## config.mk

```make
export PLATFORM = ihp-sg13g2
export DESIGN_NAME = drum_pitch_sweep
export DESIGN_NICKNAME = d
export VERILOG_FILES = /design/src/rtl/drum_pkg.sv /design/src/rtl/tick_prescaler.sv /design/src/rtl/drum_pitch_sweep.sv
export SDC_FILE = /design/constraint.sdc
export NUM_CORES = 1
export LEC_CHECK = 0
export BUFFER_PORTS_ARGS = -buffer_cell sg13g2_buf_2
export CAP_MARGIN = 10
export CORE_MARGIN = 20
export CORE_UTILIZATION = 54
export CTS_CLUSTER_SIZE = 7
export DETAILED_ROUTE_END_ITERATION = 12
export PLACE_DENSITY = 0.77
export SETUP_SLACK_MARGIN = 0.5
export SKIP_CTS_REPAIR_TIMING = 1
export SLEW_MARGIN = 10
export SYNTH_ARGS = -nofsm -noshare
export SYNTH_HDL_FRONTEND = slang
export SYNTH_SLANG_ARGS = --single-unit
```

## constraint.sdc

```tcl
create_clock -name clk -period 1.8 [get_ports clk]
set_clock_uncertainty 0.1 [all_clocks]
set_input_delay 0.27 -clock clk [delete_from_list [all_inputs] [get_ports clk]]
set_output_delay 0.27 -clock clk [all_outputs]
set_load 0.02 [all_outputs]
```

## src/rtl/drum_pkg.sv

```systemverilog
// Shared types and constants for the drum voice blocks.
package drum_pkg;

    typedef enum logic [1:0] {
        IDLE  = 2'd0,
        HOLD  = 2'd1,
        SWEEP = 2'd2
    } voice_state_t;

    localparam int PERIOD_W         = 16;
    localparam int TICK_DIV_DEFAULT = 50000;

endpackage : drum_pkg

```

## src/rtl/tick_prescaler.sv

```systemverilog
// Free-running divider that emits a one-cycle tick every DIV enabled cycles.
module tick_prescaler #(
    parameter int DIV = drum_pkg::TICK_DIV_DEFAULT
) (
    input  logic clk,
    input  logic rst,
    input  logic clr,
    input  logic en,
    output logic tick
);

    localparam int CW = (DIV > 1) ? $clog2(DIV) : 1;
    localparam logic [CW-1:0] LAST = CW'(DIV - 1);

    logic [CW-1:0] count_q;

    // Tick is decoded from the count so it lines up with the wrap cycle.
    assign tick = en && !clr && (count_q == LAST);

    // Count while enabled; a clear or a disable parks the count at zero.
    always_ff @(posedge clk or posedge rst) begin
        if (rst) begin
            count_q <= '0;
        end else if (clr || !en) begin
            count_q <= '0;
        end else if (count_q == LAST) begin
            count_q <= '0;
        end else begin
            count_q <= count_q + 1'b1;
        end
    end

endmodule : tick_prescaler

```

## src/rtl/drum_pitch_sweep.sv

```systemverilog
// Per-pad voice controller: hold a start period, then ramp it to an end period.
module drum_pitch_sweep
    import drum_pkg::*;
#(
    parameter int PERIOD_W     = drum_pkg::PERIOD_W,
    parameter int START_PERIOD = 2000,
    parameter int END_PERIOD   = 6000,
    parameter int SWEEP_STEP   = 8,
    parameter int TICK_DIV     = drum_pkg::TICK_DIV_DEFAULT,
    parameter int HOLD_TICKS   = 20
) (
    input  logic                clk,
    input  logic                rst,
    input  logic                hit,
    output logic [PERIOD_W-1:0] top,
    output logic                tone_en,
    output logic                busy,
    output logic                done
);

    localparam int HW = (HOLD_TICKS > 1) ? $clog2(HOLD_TICKS) : 1;
    localparam logic [HW-1:0]       HOLD_LAST = HW'(HOLD_TICKS - 1);
    localparam logic [PERIOD_W-1:0] START_P   = PERIOD_W'(START_PERIOD);
    localparam logic [PERIOD_W:0]   END_P     = (PERIOD_W + 1)'(END_PERIOD);
    localparam logic [PERIOD_W:0]   STEP_P    = (PERIOD_W + 1)'(SWEEP_STEP);

    voice_state_t        state_q;
    logic                hit_q;
    logic [HW-1:0]       hold_cnt_q;
    logic [PERIOD_W-1:0] top_q;
    logic                tone_en_q;
    logic                done_q;

    logic                strike;
    logic                tick;
    logic [PERIOD_W:0]   sum_d;

    assign strike = hit && !hit_q;
    assign busy   = (state_q != IDLE);

    // The carry bit keeps the termination compare honest near the top of range.
    assign sum_d = {1'b0, top_q} + STEP_P;

    tick_prescaler #(
        .DIV (TICK_DIV)
    ) u_tick (
        .clk  (clk),
        .rst  (rst),
        .clr  (strike),
        .en   (busy),
        .tick (tick)
    );

    // Remember the previous hit level so only rising edges strike.
    always_ff @(posedge clk or posedge rst) begin
        if (rst) begin
            hit_q <= 1'b0;
        end else begin
            hit_q <= hit;
        end
    end

    // Voice FSM with period datapath; a strike overrides any tick activity.
    always_ff @(posedge clk or posedge rst) begin
        if (rst) begin
            state_q    <= IDLE;
            hold_cnt_q <= '0;
            top_q      <= START_P;
            tone_en_q  <= 1'b0;
            done_q     <= 1'b0;
        end else begin
            done_q <= 1'b0;
            if (strike) begin
                state_q    <= HOLD;
                hold_cnt_q <= '0;
                top_q      <= START_P;
                tone_en_q  <= 1'b1;
            end else begin
                unique case (state_q)
                    IDLE: begin
                        tone_en_q <= 1'b0;
                    end
                    HOLD: begin
                        if (tick) begin
                            if (hold_cnt_q == HOLD_LAST) begin
                                state_q <= SWEEP;
                            end else begin
                                hold_cnt_q <= hold_cnt_q + 1'b1;
                            end
                        end
                    end
                    SWEEP: begin
                        if (tick) begin
                            if (sum_d >= END_P) begin
                                top_q     <= END_P[PERIOD_W-1:0];
                                tone_en_q <= 1'b0;
                                done_q    <= 1'b1;
                                state_q   <= IDLE;
                            end else begin
                                top_q <= sum_d[PERIOD_W-1:0];
                            end
                        end
                    end
                    default: begin
                        state_q <= IDLE;
                    end
                endcase
            end
        end
    end

    assign top     = top_q;
    assign tone_en = tone_en_q;
    assign done    = done_q;

endmodule : drum_pitch_sweep

```

; ---- Word level (Yosys, flattened, before mapping)
; Cells that the tools add are included.
[classes]
addsub = 3
order_cmp = 1
eq_ne = 10
n_mux = 24
n_reduce_logical = 17
[op_table]
columns = operator, count
row1 = $mux W16, 6
row2 = $mux W5, 4
row3 = $add A16 B4 Y17 const B, 1
row4 = $ge A17 B13 Y1 const B, 1
row5 = $add A16 B1 Y16 const B, 1
row6 = $eq A16 B16 Y1 const B, 1
row7 = $ne A3 B2 Y1 const B, 4
row8 = $mux W2, 5
row9 = $reduce_bool A2 Y1, 4
row10 = $mux W1, 7
row11 = $pmux W2 S3, 1
row12 = $reduce_and A3 Y1, 2
row13 = $add A5 B1 Y5 const B, 1
row14 = $eq A5 B5 Y1 const B, 1
row15 = $reduce_and A5 Y1, 1
row16 = $ne A2 B1 Y1 const B, 2
row17 = $logic_and A1 B1 Y1, 3
row18 = $logic_not A1 Y1, 3
row19 = $reduce_bool A3 Y1, 1
row20 = $eq A2 B1 Y1 const B, 1
row21 = $eq A2 B2 Y1 const B, 1
row22 = $logic_not A2 Y1, 1
row23 = $pmux W1 S2, 1
row24 = $reduce_and A2 Y1, 1
row25 = $logic_or A1 B1 Y1, 1
[totals]
reg_bits = 42
input_bits = 3

; ---- Longest topological paths before layout
; Gate-level depths: netlist of run 1.
[depth]
word_depth = 8
ltp_mapped = 7
depth_no_buf = 5

; ---- Hierarchy
; Synthesis of run 1 repeated with hierarchy kept, for this count alone.
[unflattened]
cells_unflattened = 216
hier_area_um2 = 3487.2
[modules_own_cells]
columns = module, n_inst, cells_per_inst, area_each_um2, seq_area_each_um2
row1 = drum_pitch_sweep, 1, 131, 2006.7, 979.8
row2 = tick_prescaler, 1, 85, 1480.6, 783.8

; ---- Worst setup path after synthesis of run 1
; No wires, ideal clock.
[synth_path]
path_kind = flip-flop to flip-flop
from = register u_tick.count_q[0]
to = register hold_cnt_q[1]
arrival_time_ns = 1.111
required_ns = 1.583
slack_ns = 0.472
stages_incl_launch_ff = 7
path_buffers = 1
synth_period_minus_slack_ns = 1.328
path_cell_list = dfrbpq_1 nand4_1 buf_2 or4_1 or4_2 or4_1 nand2_1
[synth_via]
elab_chain_cells = 4
[synth_rtl]
columns = element, line
row1 = from (decl), tick_prescaler.sv:15  ; logic [CW-1:0] count_q;
row2 = from (signal assigned), tick_prescaler.sv:29  ; count_q <= count_q + 1'b1;
row3 = $eq A16 B16 Y1, tick_prescaler.sv:18  ; assign tick = en && !clr && (count_q == LAST);
row4 = $logic_and A1 B1 Y1, tick_prescaler.sv:18
row5 = $reduce_bool A2 Y1 (no line), --
row6 = $reduce_and A3 Y1 (no line), --
row7 = to (signal assigned), drum_pitch_sweep.sv:88  ; hold_cnt_q <= hold_cnt_q + 1'b1;
row8 = to (decl), drum_pitch_sweep.sv:29  ; logic [HW-1:0] hold_cnt_q;
; Every way passes these cells.
; A chain may end at the register's enable or synchronous reset.

; ---- Worst setup path after layout of run 1
[layout_path]
from = register u_tick.count_q[1]
to = register top_q[11] (netlist: top[11])
[layout_via]
elab_chain_cells = 4
[layout_rtl]
columns = element, line
row1 = $eq A16 B16 Y1, tick_prescaler.sv:18
row2 = $logic_and A1 B1 Y1, tick_prescaler.sv:18
row3 = $reduce_bool A2 Y1 (no line), --
row4 = $reduce_and A2 Y1 (no line), --
row5 = to (signal assigned), drum_pitch_sweep.sv:95  ; top_q <= END_P[PERIOD_W-1:0];
row6 = to (signal assigned), drum_pitch_sweep.sv:100  ; top_q <= sum_d[PERIOD_W-1:0];
row7 = to (decl), drum_pitch_sweep.sv:30  ; logic [PERIOD_W-1:0] top_q;
; Every way passes these cells.

==> metrics.md, run 1 <==
| Metric | Value |
|---|---|
| Outcome | complete, no violations |
| IO Port Bufs | 15 |
| Htree depth | 3 |
| Yosys cell types | 31 |
| Switch Pwr | 265.5 µW |
| Antenna violations before repair | 0 |
| Largest net degree at the start of global routing | 9 |
| Die Height | 119.7 µm |
| Area Growth Syn to Fin | 17.29% |
| Max-slew headroom | between 80% and 90% |
| Sw Ratio | 16.22% |
| FF+latch count, synth | 36 |
| Crit-path cells | nand4_1 -> buf_2 -> or4_1 -> or3_2 -> buf_2 -> o21ai_1 -> a21oi_1 |
| Clock power frac | roughly a quarter |
| Die area | 0.01433 mm² |
| Clk buf depth | 2 |
| Share of layout cells above drive strength 1 | a little under a fifth |
| Placed cell area | 0.003598 mm² |
| Skew-Pair Late Insertion Delay | ~0.22 ns |
| Worst path slowest cell | or3_2 |
| Metal4 routed wirelength | 198 µm |
| Final setup violation count | 0 |
| Comb pwr share | 5.2% |
| Leakage | 0.1365 µW |
| Cell area after synthesis | 0.003431 mm² |
| Final ANT Viol Nets | 0 |
| Number of remaining DRC errors | 0 |
| WHS | roughly 0.049 ns |
| Power Total | 1637 µW |
| Layout Nets | 269 |
| Top_reg_cell synth | dfrbpq_1 |
| Cell count after synthesis | 212 |
| Pwr/cell area | 406.8 mW/mm² |
| Int Power | 1372 µW |
| Total negative setup slack | 0 ns |
| Clock period minus worst slack | 1.370 ns |
| Hold WC Path Type | in -> reg |
| Post-route non-filler standard cell count | 271 |
| Iteration count of the initial detailed-routing pass | 4 |
| DP Cell Count | 232 |
| Tcrit/Tclk final | 76.12% |
| Syn_area_per_cell | 16.18 µm² |
| Gpl congestion | around 0.48 |
| CTS tree | done |
| Max-slew violations | 0 |
| DR iter-0 viols | 74 |
| Commonest non-fill, non-tap cell in the layout | dfrbpq_1 |
| Worst Tran Pin Value | between 0.2 and 0.3 ns |
| Commonest cells after routing, fill and taps aside | 32 x dfrbpq_1, 28 x buf_1, 24 x nor2_1, 22 x buf_2, 19 x inv_1 |
| Vias | 1588 |
| Post-DP HPWL | 3.923 mm |
| RSZ-0062 raised after global routing | true |
| Critical path capture point type | flop |
| Ys Warns | 1 |
| Worst-path clk slew | about 0.040 ns |
| Crit-path max FO | 6 |
| Root buffer cell | buf_4 |
| Cts bufs inserted | 9 |
| Vias in the first global route | 1530 |
| Post-Layout Inst Area | 0.004024 mm² |
| Max Fclk | 729.8 MHz |
| Worst setup SP type | flop |
| I/O Pins | 22 |
| Number of hold violations in the final report | 0 |
| Max-fanout violation count | 0 |
| WP data required | 1.80 ns |
| Horiz. Die Dim | roughly 120 µm |
| Worst vdd ir | 3819 µV |
| Crit path DAT | 1.38 ns |
| Critical Path Max Stage Delay | 0.26 ns |
| DR WL Metal3 | ~2.4 mm |
| GR Util All Layers | approximately 5.5% |
| Final wirelength | between 5 and 6 mm |
| N_taps | 0 |
| Critical Path Most Common Cell | buf_2 |
| Crit path kind | reg -> reg |
| WL Metal2 | 3.138 mm |
| Cell row count | 20 |
| Max_cap viols | 0 |
| Via density | 5.860 |
| Starting Density | 57.30% |
| First-pass GRT wire length | 8.719 mm |
| CTS sink count | 36 |
| Core Region | 0.005988 mm² |
| Total global routing overflow | 0 |
| Avg WL per Cell | 21.48 µm |
| ANT cells | 0 |
| Seq pwr share | between 70% and 80% |
| Post-synthesis sequential area ratio | 51.40% |
[registers in the layout (all words and copies together) (netlist names)]
signal / cells
done: 1
top: 10
hit_q: 1
u_tick.count_q: 16
state_q: 2
tone_en: 1
hold_cnt_q: 5
[per-layer routing]
| layer | share of wire [%] | GRT usage, % |
|---|---|---|
| Metal3 | 42 | 8.907 |
| Metal5 | 0.76 | 0 |
| Metal4 | 3.4 | 0 |
| Metal2 | 54 | 13.70 |
[logic make-up after synthesis]
group | count (synthesis) | synth area share (%)
AND/OR/NAND/NOR | 96 | 26.02
AO/OA/AOI/OAI | 34 | 9.465
other | 1 | 0.2115
multiplexers | 1 | 0.5288
buffers and inverters | 27 | 5.183
XOR/XNOR | 17 | 7.192
flip-flops | 36 | 51.40
[Yosys cell counts, drive strengths merged (5+ instances only)]
master  number  area (µm²)
nand2b       5       45.36
dfrbpq      36        1764
buf         12       96.16
nand3       10       90.72
nor2        25       181.4
nand2       13       94.35
nor2b        6       54.43
a21oi       17       154.2
nand4        7       76.20
o21ai       13       117.9
xor2        10       145.2
nor4         6       87.09
inv         15       81.65
and2         7       63.50
xnor2        7       101.6
[worst paths after layout]
kind                                        start           endpoint  slack (ns)  depth (start not counted)
worst max-delay path            u_tick.count_q[1]            top[11]        0.43                          7
worst min-delay path                          hit              hit_q        0.05                          1
min in group asynchronous                     rst  u_tick.count_q[3]        0.29                          2
max in group asynchronous                     rst            tone_en        0.88                          4
worst min register to register            tone_en            tone_en        0.22                          2
worst max register to register  u_tick.count_q[1]            top[11]        0.43                          7
[layout make-up]
class | instances | area (µm²)
fill | 310 | 1963
sequential | 36 | 1771
multi-input combinational | 148 | 1520
timing repair buffer | 50 | 433.6
clock buffer | 12 | 152.4
inverter | 15 | 81.65
tie | 6 | 43.55
clock inverter | 4 | 21.77
[power groups by stage]
stage / registers (µW) / clock network, µW / logic, µW
2_1_floorplan: 1150 / 0 / 55.2
3_3_place_gp: 1150 / 0 / 66.3
5_1_grt: 1150 / 450 / 96.2
6_report: 1150 / 404 / 85.7
3_5_place_dp: 1150 / 0 / 66.6
4_1_cts: 1140 / 410 / 67.2
[worst max-delay path, delay by kind of cell, from the launching register on]
kind / cells / cell delay (ns)
flops: 1 / 0.20
simple gates: 3 / 0.58
buf+inv: 2 / 0.21
compound gates: 2 / 0.15
[per-stage QoR]
step | setup WS (ns) | util, %
final | 0.4298 | 67.21
after CTS | 0.3110 | 63.00
after floorplan | 0.4756 | -
after global routing | 0.3717 | 67.21
after detailed placement | 0.3247 | 60.09
after global placement | 0.3478 | 60.09
No activity file was read; power rests on OpenSTA's default activity.
==> run 2: changes to the inputs <==
==> constraint.sdc (replaced) <==
create_clock -name clk -period 1.3 [get_ports clk]
set_clock_uncertainty 0.1 [all_clocks]
set_input_delay 0.195 -clock clk [delete_from_list [all_inputs] [get_ports clk]]
set_output_delay 0.195 -clock clk [all_outputs]
set_load 0.02 [all_outputs]
==> run 2 against run 1 <==
Hold slack better by 0.10 ns; routed wire length up 9.1%; first-iteration DRC count down 50%; design area up 11%; worst setup slack worse by 0.41 ns; critical path depth down 1; utilization up 7.7 points.
==> metrics.md, run 2 (synthesis gave the netlist of run 1 again) <==
| Metric | Value |
|---|---|
| Starting Density | 57.30% (unchanged) |
| Tcrit/Tclk final | 98.39% (+22 points) |
| Setup WS post-layout | 0.02089 ns (-0.4090 ns) |
| Skew-Pair Late Insertion Delay | 0.22 ns (about the same) |
| Cell row count | 20 (unchanged) |
| Fin util | 74.88% (+7.7 points) |
| Layout Nets | 282 (+4.8%) |
| Post-route non-filler standard cell count | 284 (+4.8%) |
| Pwr/cell area | 519.2 mW/mm² (+28%) |
| Root buffer cell | buf_4 |
| Share of layout cells above drive strength 1 | 33.80% (+16 points) |
| Cts bufs inserted | 9 (unchanged) |
| DR iter-0 viols | 37 (-50%) |
| Largest reg by FF count | u_tick.count_q |
| I/O Pins | 22 (unchanged) |
| Die Height | 119.7 µm (unchanged) |
| ANT cells | 0 (unchanged) |
| First-pass GRT wire length | 8.985 mm (+3.1%) |
| Setup WS pre-CTS | 0.02043 ns (-0.3043 ns) |
| Gpl congestion | 0.4792 (-0.62%) |
| Worst-path clk slew | 0.04 ns (about the same) |
| Crit path kind | reg -> reg |
| Number of remaining DRC errors | 0 (unchanged) |
| Vias | 1674 (+5.4%) |
| Htree depth | 3 (unchanged) |
| Crit-path max FO | 6 (unchanged) |
| Iteration count of the initial detailed-routing pass | 4 (unchanged) |
| Max-slew headroom | 86.74% (-2.4 points) |
| Max Fclk | 781.8 MHz (+7.1%) |
| Area Growth Syn to Fin | 30.67% |
| Clock period minus worst slack | 1.279 ns (-0.09105 ns) |
| Avg WL per Cell | 22.36 µm (+4.1%) |
| Commonest cells after routing, fill and taps aside | 34 x buf_1, 21 x dfrbpq_2, 16 x a21oi_1, 16 x buf_2, 15 x dfrbpq_1 |
| Leakage | 0.1282 µW (-6.1%) |
| Antenna violations before repair | 0 (unchanged) |
| Worst setup SP type | flop |
| Largest net degree at the start of global routing | 9 (unchanged) |
| WP data required | 1.30 ns (-0.50 ns) |
| Total global routing overflow | 0 (unchanged) |
| CTS sink count | 36 (unchanged) |
| Worst vdd ir | 5074 µV (+33%) |
| RSZ-0062 raised after global routing | true |
| Final wirelength | 6.351 mm (+9.1%) |
| WHS | 0.1491 ns (+0.1003 ns) |
| Hold WC Path Type | in -> async |
| Max FFs per register | 16 (unchanged) |
| CTS tree | done |
| Critical path capture point type | flop |
| Metal4 routed wirelength | 133 µm (-33%) |
| IO Port Bufs | 15 (unchanged) |
| Crit path DAT | 1.28 ns (-0.10 ns) |
| Clk buf depth | 2 (unchanged) |
| DP Cell Count | 249 (+7.3%) |
| Final setup violation count | 0 (unchanged) |
| Max-slew violations | 0 (unchanged) |
| N_taps | 0 (unchanged) |
| Number of hold violations in the final report | 0 (unchanged) |
| Max_cap viols | 0 (unchanged) |
| Max-fanout violation count | 0 (unchanged) |
| Vias in the first global route | 1603 (+4.8%) |
| Via density | 5.894 (+0.59%) |
| DR WL Metal3 | 2.637 mm (+8.1%) |
| GR Util All Layers | 5.567% (+0.065 points) |
| Power Total | 2328 µW (+42%) |
| Commonest non-fill, non-tap cell in the layout | buf_1 |
| Final ANT Viol Nets | 0 (unchanged) |
| Worst Tran Pin Value | 0.3324 ns (+0.05931 ns) |
| Horiz. Die Dim | 119.7 µm (unchanged) |
| WL Metal2 | 3.580 mm (+14%) |
| Die area | 0.01433 mm² (unchanged) |
| Core Region | 0.005988 mm² (unchanged) |
| Outcome | complete, no violations |
| Post-DP HPWL | 4.219 mm (+7.5%) |
## run 2: cell type report
class	count	area, µm²
Sequential cell	36	1802
Multi-Input combinational cell	148	1602
Fill cell	248	1504
Timing Repair Buffer	63	762.0
Clock buffer	12	152.4
Inverter	15	99.79
Tie cell	6	43.55
Clock inverter	4	21.77
## run 2: worst max-delay path, cell delays in order, from the launching register on
cell	delay (ns)
dfrbpq_1	0.18
nand4_1	0.14
buf_2	0.15
nor4_2	0.20
nand4_1	0.19
xor2_1	0.14
nor2_1	0.06
## run 2: worst paths after layout
kind	end	cells after the start	from	slack, ns
min	hold_cnt_q[0]	2	rst	0.15
min in group clk	top[3]	3	hit	0.19
max	u_tick.count_q[15]	6	u_tick.count_q[1]	0.02
max in group asynchronous	u_tick.count_q[10]	3	rst	0.63
max reg2reg	u_tick.count_q[15]	6	u_tick.count_q[1]	0.02
min reg2reg	hold_cnt_q[4]	2	hold_cnt_q[4]	0.22
## run 2: power breakdown
part	switching (µW)	total, µW	internal (µW)
combinational	98.3	191	92.7
sequential	14.0	1570	1560
clock	275	564	289
## run 2: per-stage QoR
stage	TNS [ns]	instance area, µm²
6_report	0	4483
3_3_place_gp	0	3745
2_1_floorplan	-0.05849	3493
3_5_place_dp	0	3745
4_1_cts	0	3919
5_1_grt	-0.3392	4483
## run 2: routing by layer
layer,GRT usage (%),vias up,part of all wire [%]
Metal4,0,0,2.1
Metal5,0,-,0
Metal3,8.957,30,42
Metal2,13.93,771,56
Metal1,-,873,-
==> run 3: changes to the inputs <==
--- a/config.mk
+++ b/config.mk
@@ -7,14 +7,15 @@
 export LEC_CHECK = 0
 export BUFFER_PORTS_ARGS = -buffer_cell sg13g2_buf_2
 export CAP_MARGIN = 10
+export CELL_PAD_IN_SITES_DETAIL_PLACEMENT = 0
+export CELL_PAD_IN_SITES_GLOBAL_PLACEMENT = 1
 export CORE_MARGIN = 20
-export CORE_UTILIZATION = 54
+export CORE_UTILIZATION = 46
 export CTS_CLUSTER_SIZE = 7
 export DETAILED_ROUTE_END_ITERATION = 12
-export PLACE_DENSITY = 0.77
+export PLACE_DENSITY_LB_ADDON = 0.1
 export SETUP_SLACK_MARGIN = 0.5
 export SKIP_CTS_REPAIR_TIMING = 1
-export SLEW_MARGIN = 10
 export SYNTH_ARGS = -nofsm -noshare
 export SYNTH_HDL_FRONTEND = slang
 export SYNTH_SLANG_ARGS = --single-unit
==> run 3 against run 2 <==
Power is 2.0% lower; clock power decreased by 3%; flip-flop and latch count stayed put; register-to-register slack hardly changed; worst setup slack got worse by 0.012 ns; non-clock buffer count shrank 2; via count decreased by 3.4%; first-iteration DRC count up 62%; utilization fell by 12 points; maximum frequency decreased by 0.93%; routed wire length shrank 8.2%; sequential share of layout area decreased by 0.23 points; critical path type unchanged; largest power group unchanged.
==> metrics.md, run 3 (synthesis gave the netlist of run 1 again) <==
| Metric | Value |
|---|---|
| Placed cell area | 0.003769 mm² (+0.63%) |
| WP data required | 1.31 ns (about the same) |
| Vias | 1617 (-3.4%) |
| Die area | 0.01597 mm² (+11%) |
| Root buffer cell | buf_4 |
| RSZ-0062 raised after global routing | true |
| Pwr/cell area | 506.9 mW/mm² (-2.4%) |
| Share of layout cells above drive strength 1 | 31.21% (-2.6 points) |
| Number of remaining DRC errors | 0 (unchanged) |
| DR iter-0 viols | 60 (+62%) |
| Skew-Pair Late Insertion Delay | 0.22 ns (about the same) |
| Hold WC Path Type | in -> async |
| Htree depth | 3 (unchanged) |
| Commonest cells after routing, fill and taps aside | 35 x buf_1, 19 x dfrbpq_2, 17 x dfrbpq_1, 17 x buf_8 |
| Worst-path clk slew | 0.04 ns (about the same) |
| Critical path capture point type | flop |
| Worst Tran Pin Value | 0.2389 ns (-0.09350 ns) |
| Vias in the first global route | 1594 (-0.56%) |
| Leakage | 0.1917 µW (+50%) |
| CTS tree | done |
| Commonest non-fill, non-tap cell in the layout | buf_1 |
| Multi-input gate area | 0.001582 mm² (-1.2%) |
| DP Cell Count | 250 (+0.40%) |
| Core Region | 0.007145 mm² (+19%) |
| Worst vdd ir | 8923 µV (+76%) |
| Post-DP HPWL | 4.337 mm (+2.8%) |
| Largest reg by FF count | u_tick.count_q |
| Critical Path Max Stage Delay | 0.30 ns (+0.10 ns) |
| Largest net degree at the start of global routing | 9 (unchanged) |
| First-pass GRT wire length | 9.072 mm (+0.97%) |
| Crit path kind | reg -> reg |
| GR Util All Layers | 5.040% (-0.53 points) |
| Horiz. Die Dim | 126.4 µm (+5.6%) |
| Antenna violations before repair | 0 (unchanged) |
| Post-route non-filler standard cell count | 282 (-0.70%) |
| Cts bufs inserted | 9 (unchanged) |
| IO Port Bufs | 15 (unchanged) |
| Max-slew violations | 0 (unchanged) |
| CTS sink count | 36 (unchanged) |
| Layout Nets | 280 (-0.71%) |
| Via density | 5.734 (-2.7%) |
| Reg area | 0.001798 mm² (-0.20%) |
| Outcome | complete, no violations |
| Critical Path Most Common Cell | or4_1 |
| Crit-path max FO | 5 (-1) |
| Worst setup SP type | flop |
| Final setup violation count | 0 (unchanged) |
| Cell row count | 22 (+10%) |
| Gpl congestion | 0.5126 (+7.0%) |
| ANT cells | 0 (unchanged) |
| Number of hold violations in the final report | 0 (unchanged) |
| Max-fanout violation count | 0 (unchanged) |
| I/O Pins | 22 (unchanged) |
| Total global routing overflow | 0 (unchanged) |
| Clock period minus worst slack | 1.291 ns (+0.01204 ns) |
| Max Fclk | 774.5 MHz (-0.93%) |
| Avg WL per Cell | 20.68 µm (-7.5%) |
| Fin util | 62.98% (-12 points) |
| Crit-path cells | nand4_1 -> or4_1 -> or4_2 -> or4_1 -> nand2_1 |
| Max FFs per register | 16 (unchanged) |
| Layout fillers | 378 (+52%) |
| Worst path slowest cell | or4_2 |
| CP Buf/Inv Count | 0 (-1) |
| N_taps | 0 (unchanged) |
| Crit path DAT | 1.30 ns (+0.02 ns) |
| Clk buf depth | 2 (unchanged) |
| Post-Layout Inst Area | 0.004500 mm² (+0.36%) |
| Iteration count of the initial detailed-routing pass | 4 (unchanged) |
| Tcrit/Tclk final | 99.32% (+0.93 points) |
| Max-slew headroom | 90.47% (+3.7 points) |
| Die Height | 126.4 µm (+5.6%) |
| Max_cap viols | 0 (unchanged) |
| Final ANT Viol Nets | 0 (unchanged) |
| Starting Density | 48.02% (-9.3 points) |
| Area Growth Syn to Fin | 31.15% |
| Kind of cell adding the most delay to the critical path | simple AND/OR/NAND/NOR gates |
| Final wirelength | 5.831 mm (-8.2%) |
==> run 3: power by group <==
group          total, µW  switching, µW  internal [µW]
sequential          1570           14.2           1560
clock                549            260            288
combinational        158           91.0           67.2
total               2280            365           1920
==> run 3: path summary, 6_finish.rpt <==
| check | from | end | slack (ns) | cells after the start |
|---|---|---|---|---|
| min in group clk | hit | top[3] | 0.12 | 3 |
| max in group asynchronous | rst | hit_q | 0.65 | 4 |
| max reg2reg | u_tick.count_q[1] | hold_cnt_q[2] | 0.009 | 5 |
| min reg2reg | top[10] | top[10] | 0.23 | 2 |
| min | rst | u_tick.count_q[8] | 0.11 | 2 |
| max | u_tick.count_q[1] | hold_cnt_q[2] | 0.009 | 5 |
==> run 3: worst register-to-register path, stage delays in order (launching register included) <==
cell and delay (ns):
dfrbpq_1 0.18, nand4_1 0.14, or4_1 0.23, or4_2 0.30
or4_1 0.17, nand2_1 0.04
==> run 3: stage by stage <==
step / power, µW / setup slack [ns] / hold slack (ns) / TNS, ns
3_3_place_gp: 1708 / -0.001919 / 0.1972 / -0.001919
3_5_place_dp: 1718 / -0.05638 / 0.1985 / -0.1052
5_1_grt: 2352 / -0.05401 / 0.1035 / -0.2007
6_report: 2281 / 0.008851 / 0.1105 / 0
4_1_cts: 2267 / -0.08498 / -0.03286 / -0.1931
2_1_floorplan: 1675 / -0.02431 / 0.1272 / -0.05849
==> run 3: area by class of cell <==
type | count | area share [%]
Inverter | 15 | 2.339
Clock inverter | 4 | 0.4839
Tie cell | 6 | 0.9677
Multi-Input combinational cell | 148 | 35.16
Clock buffer | 12 | 3.387
Timing Repair Buffer | 61 | 17.70
Sequential cell | 36 | 39.96
==> run 3: metal layers <==
metal	routed length, µm	global-route usage [%]	part of all wire (%)	vias to the layer above
Metal2	3189	12.17	55	722
Metal3	2587	8.442	44	19
Metal5	0	0	0	-
Metal1	-	-	-	876
Metal4	55	0	0.94	0
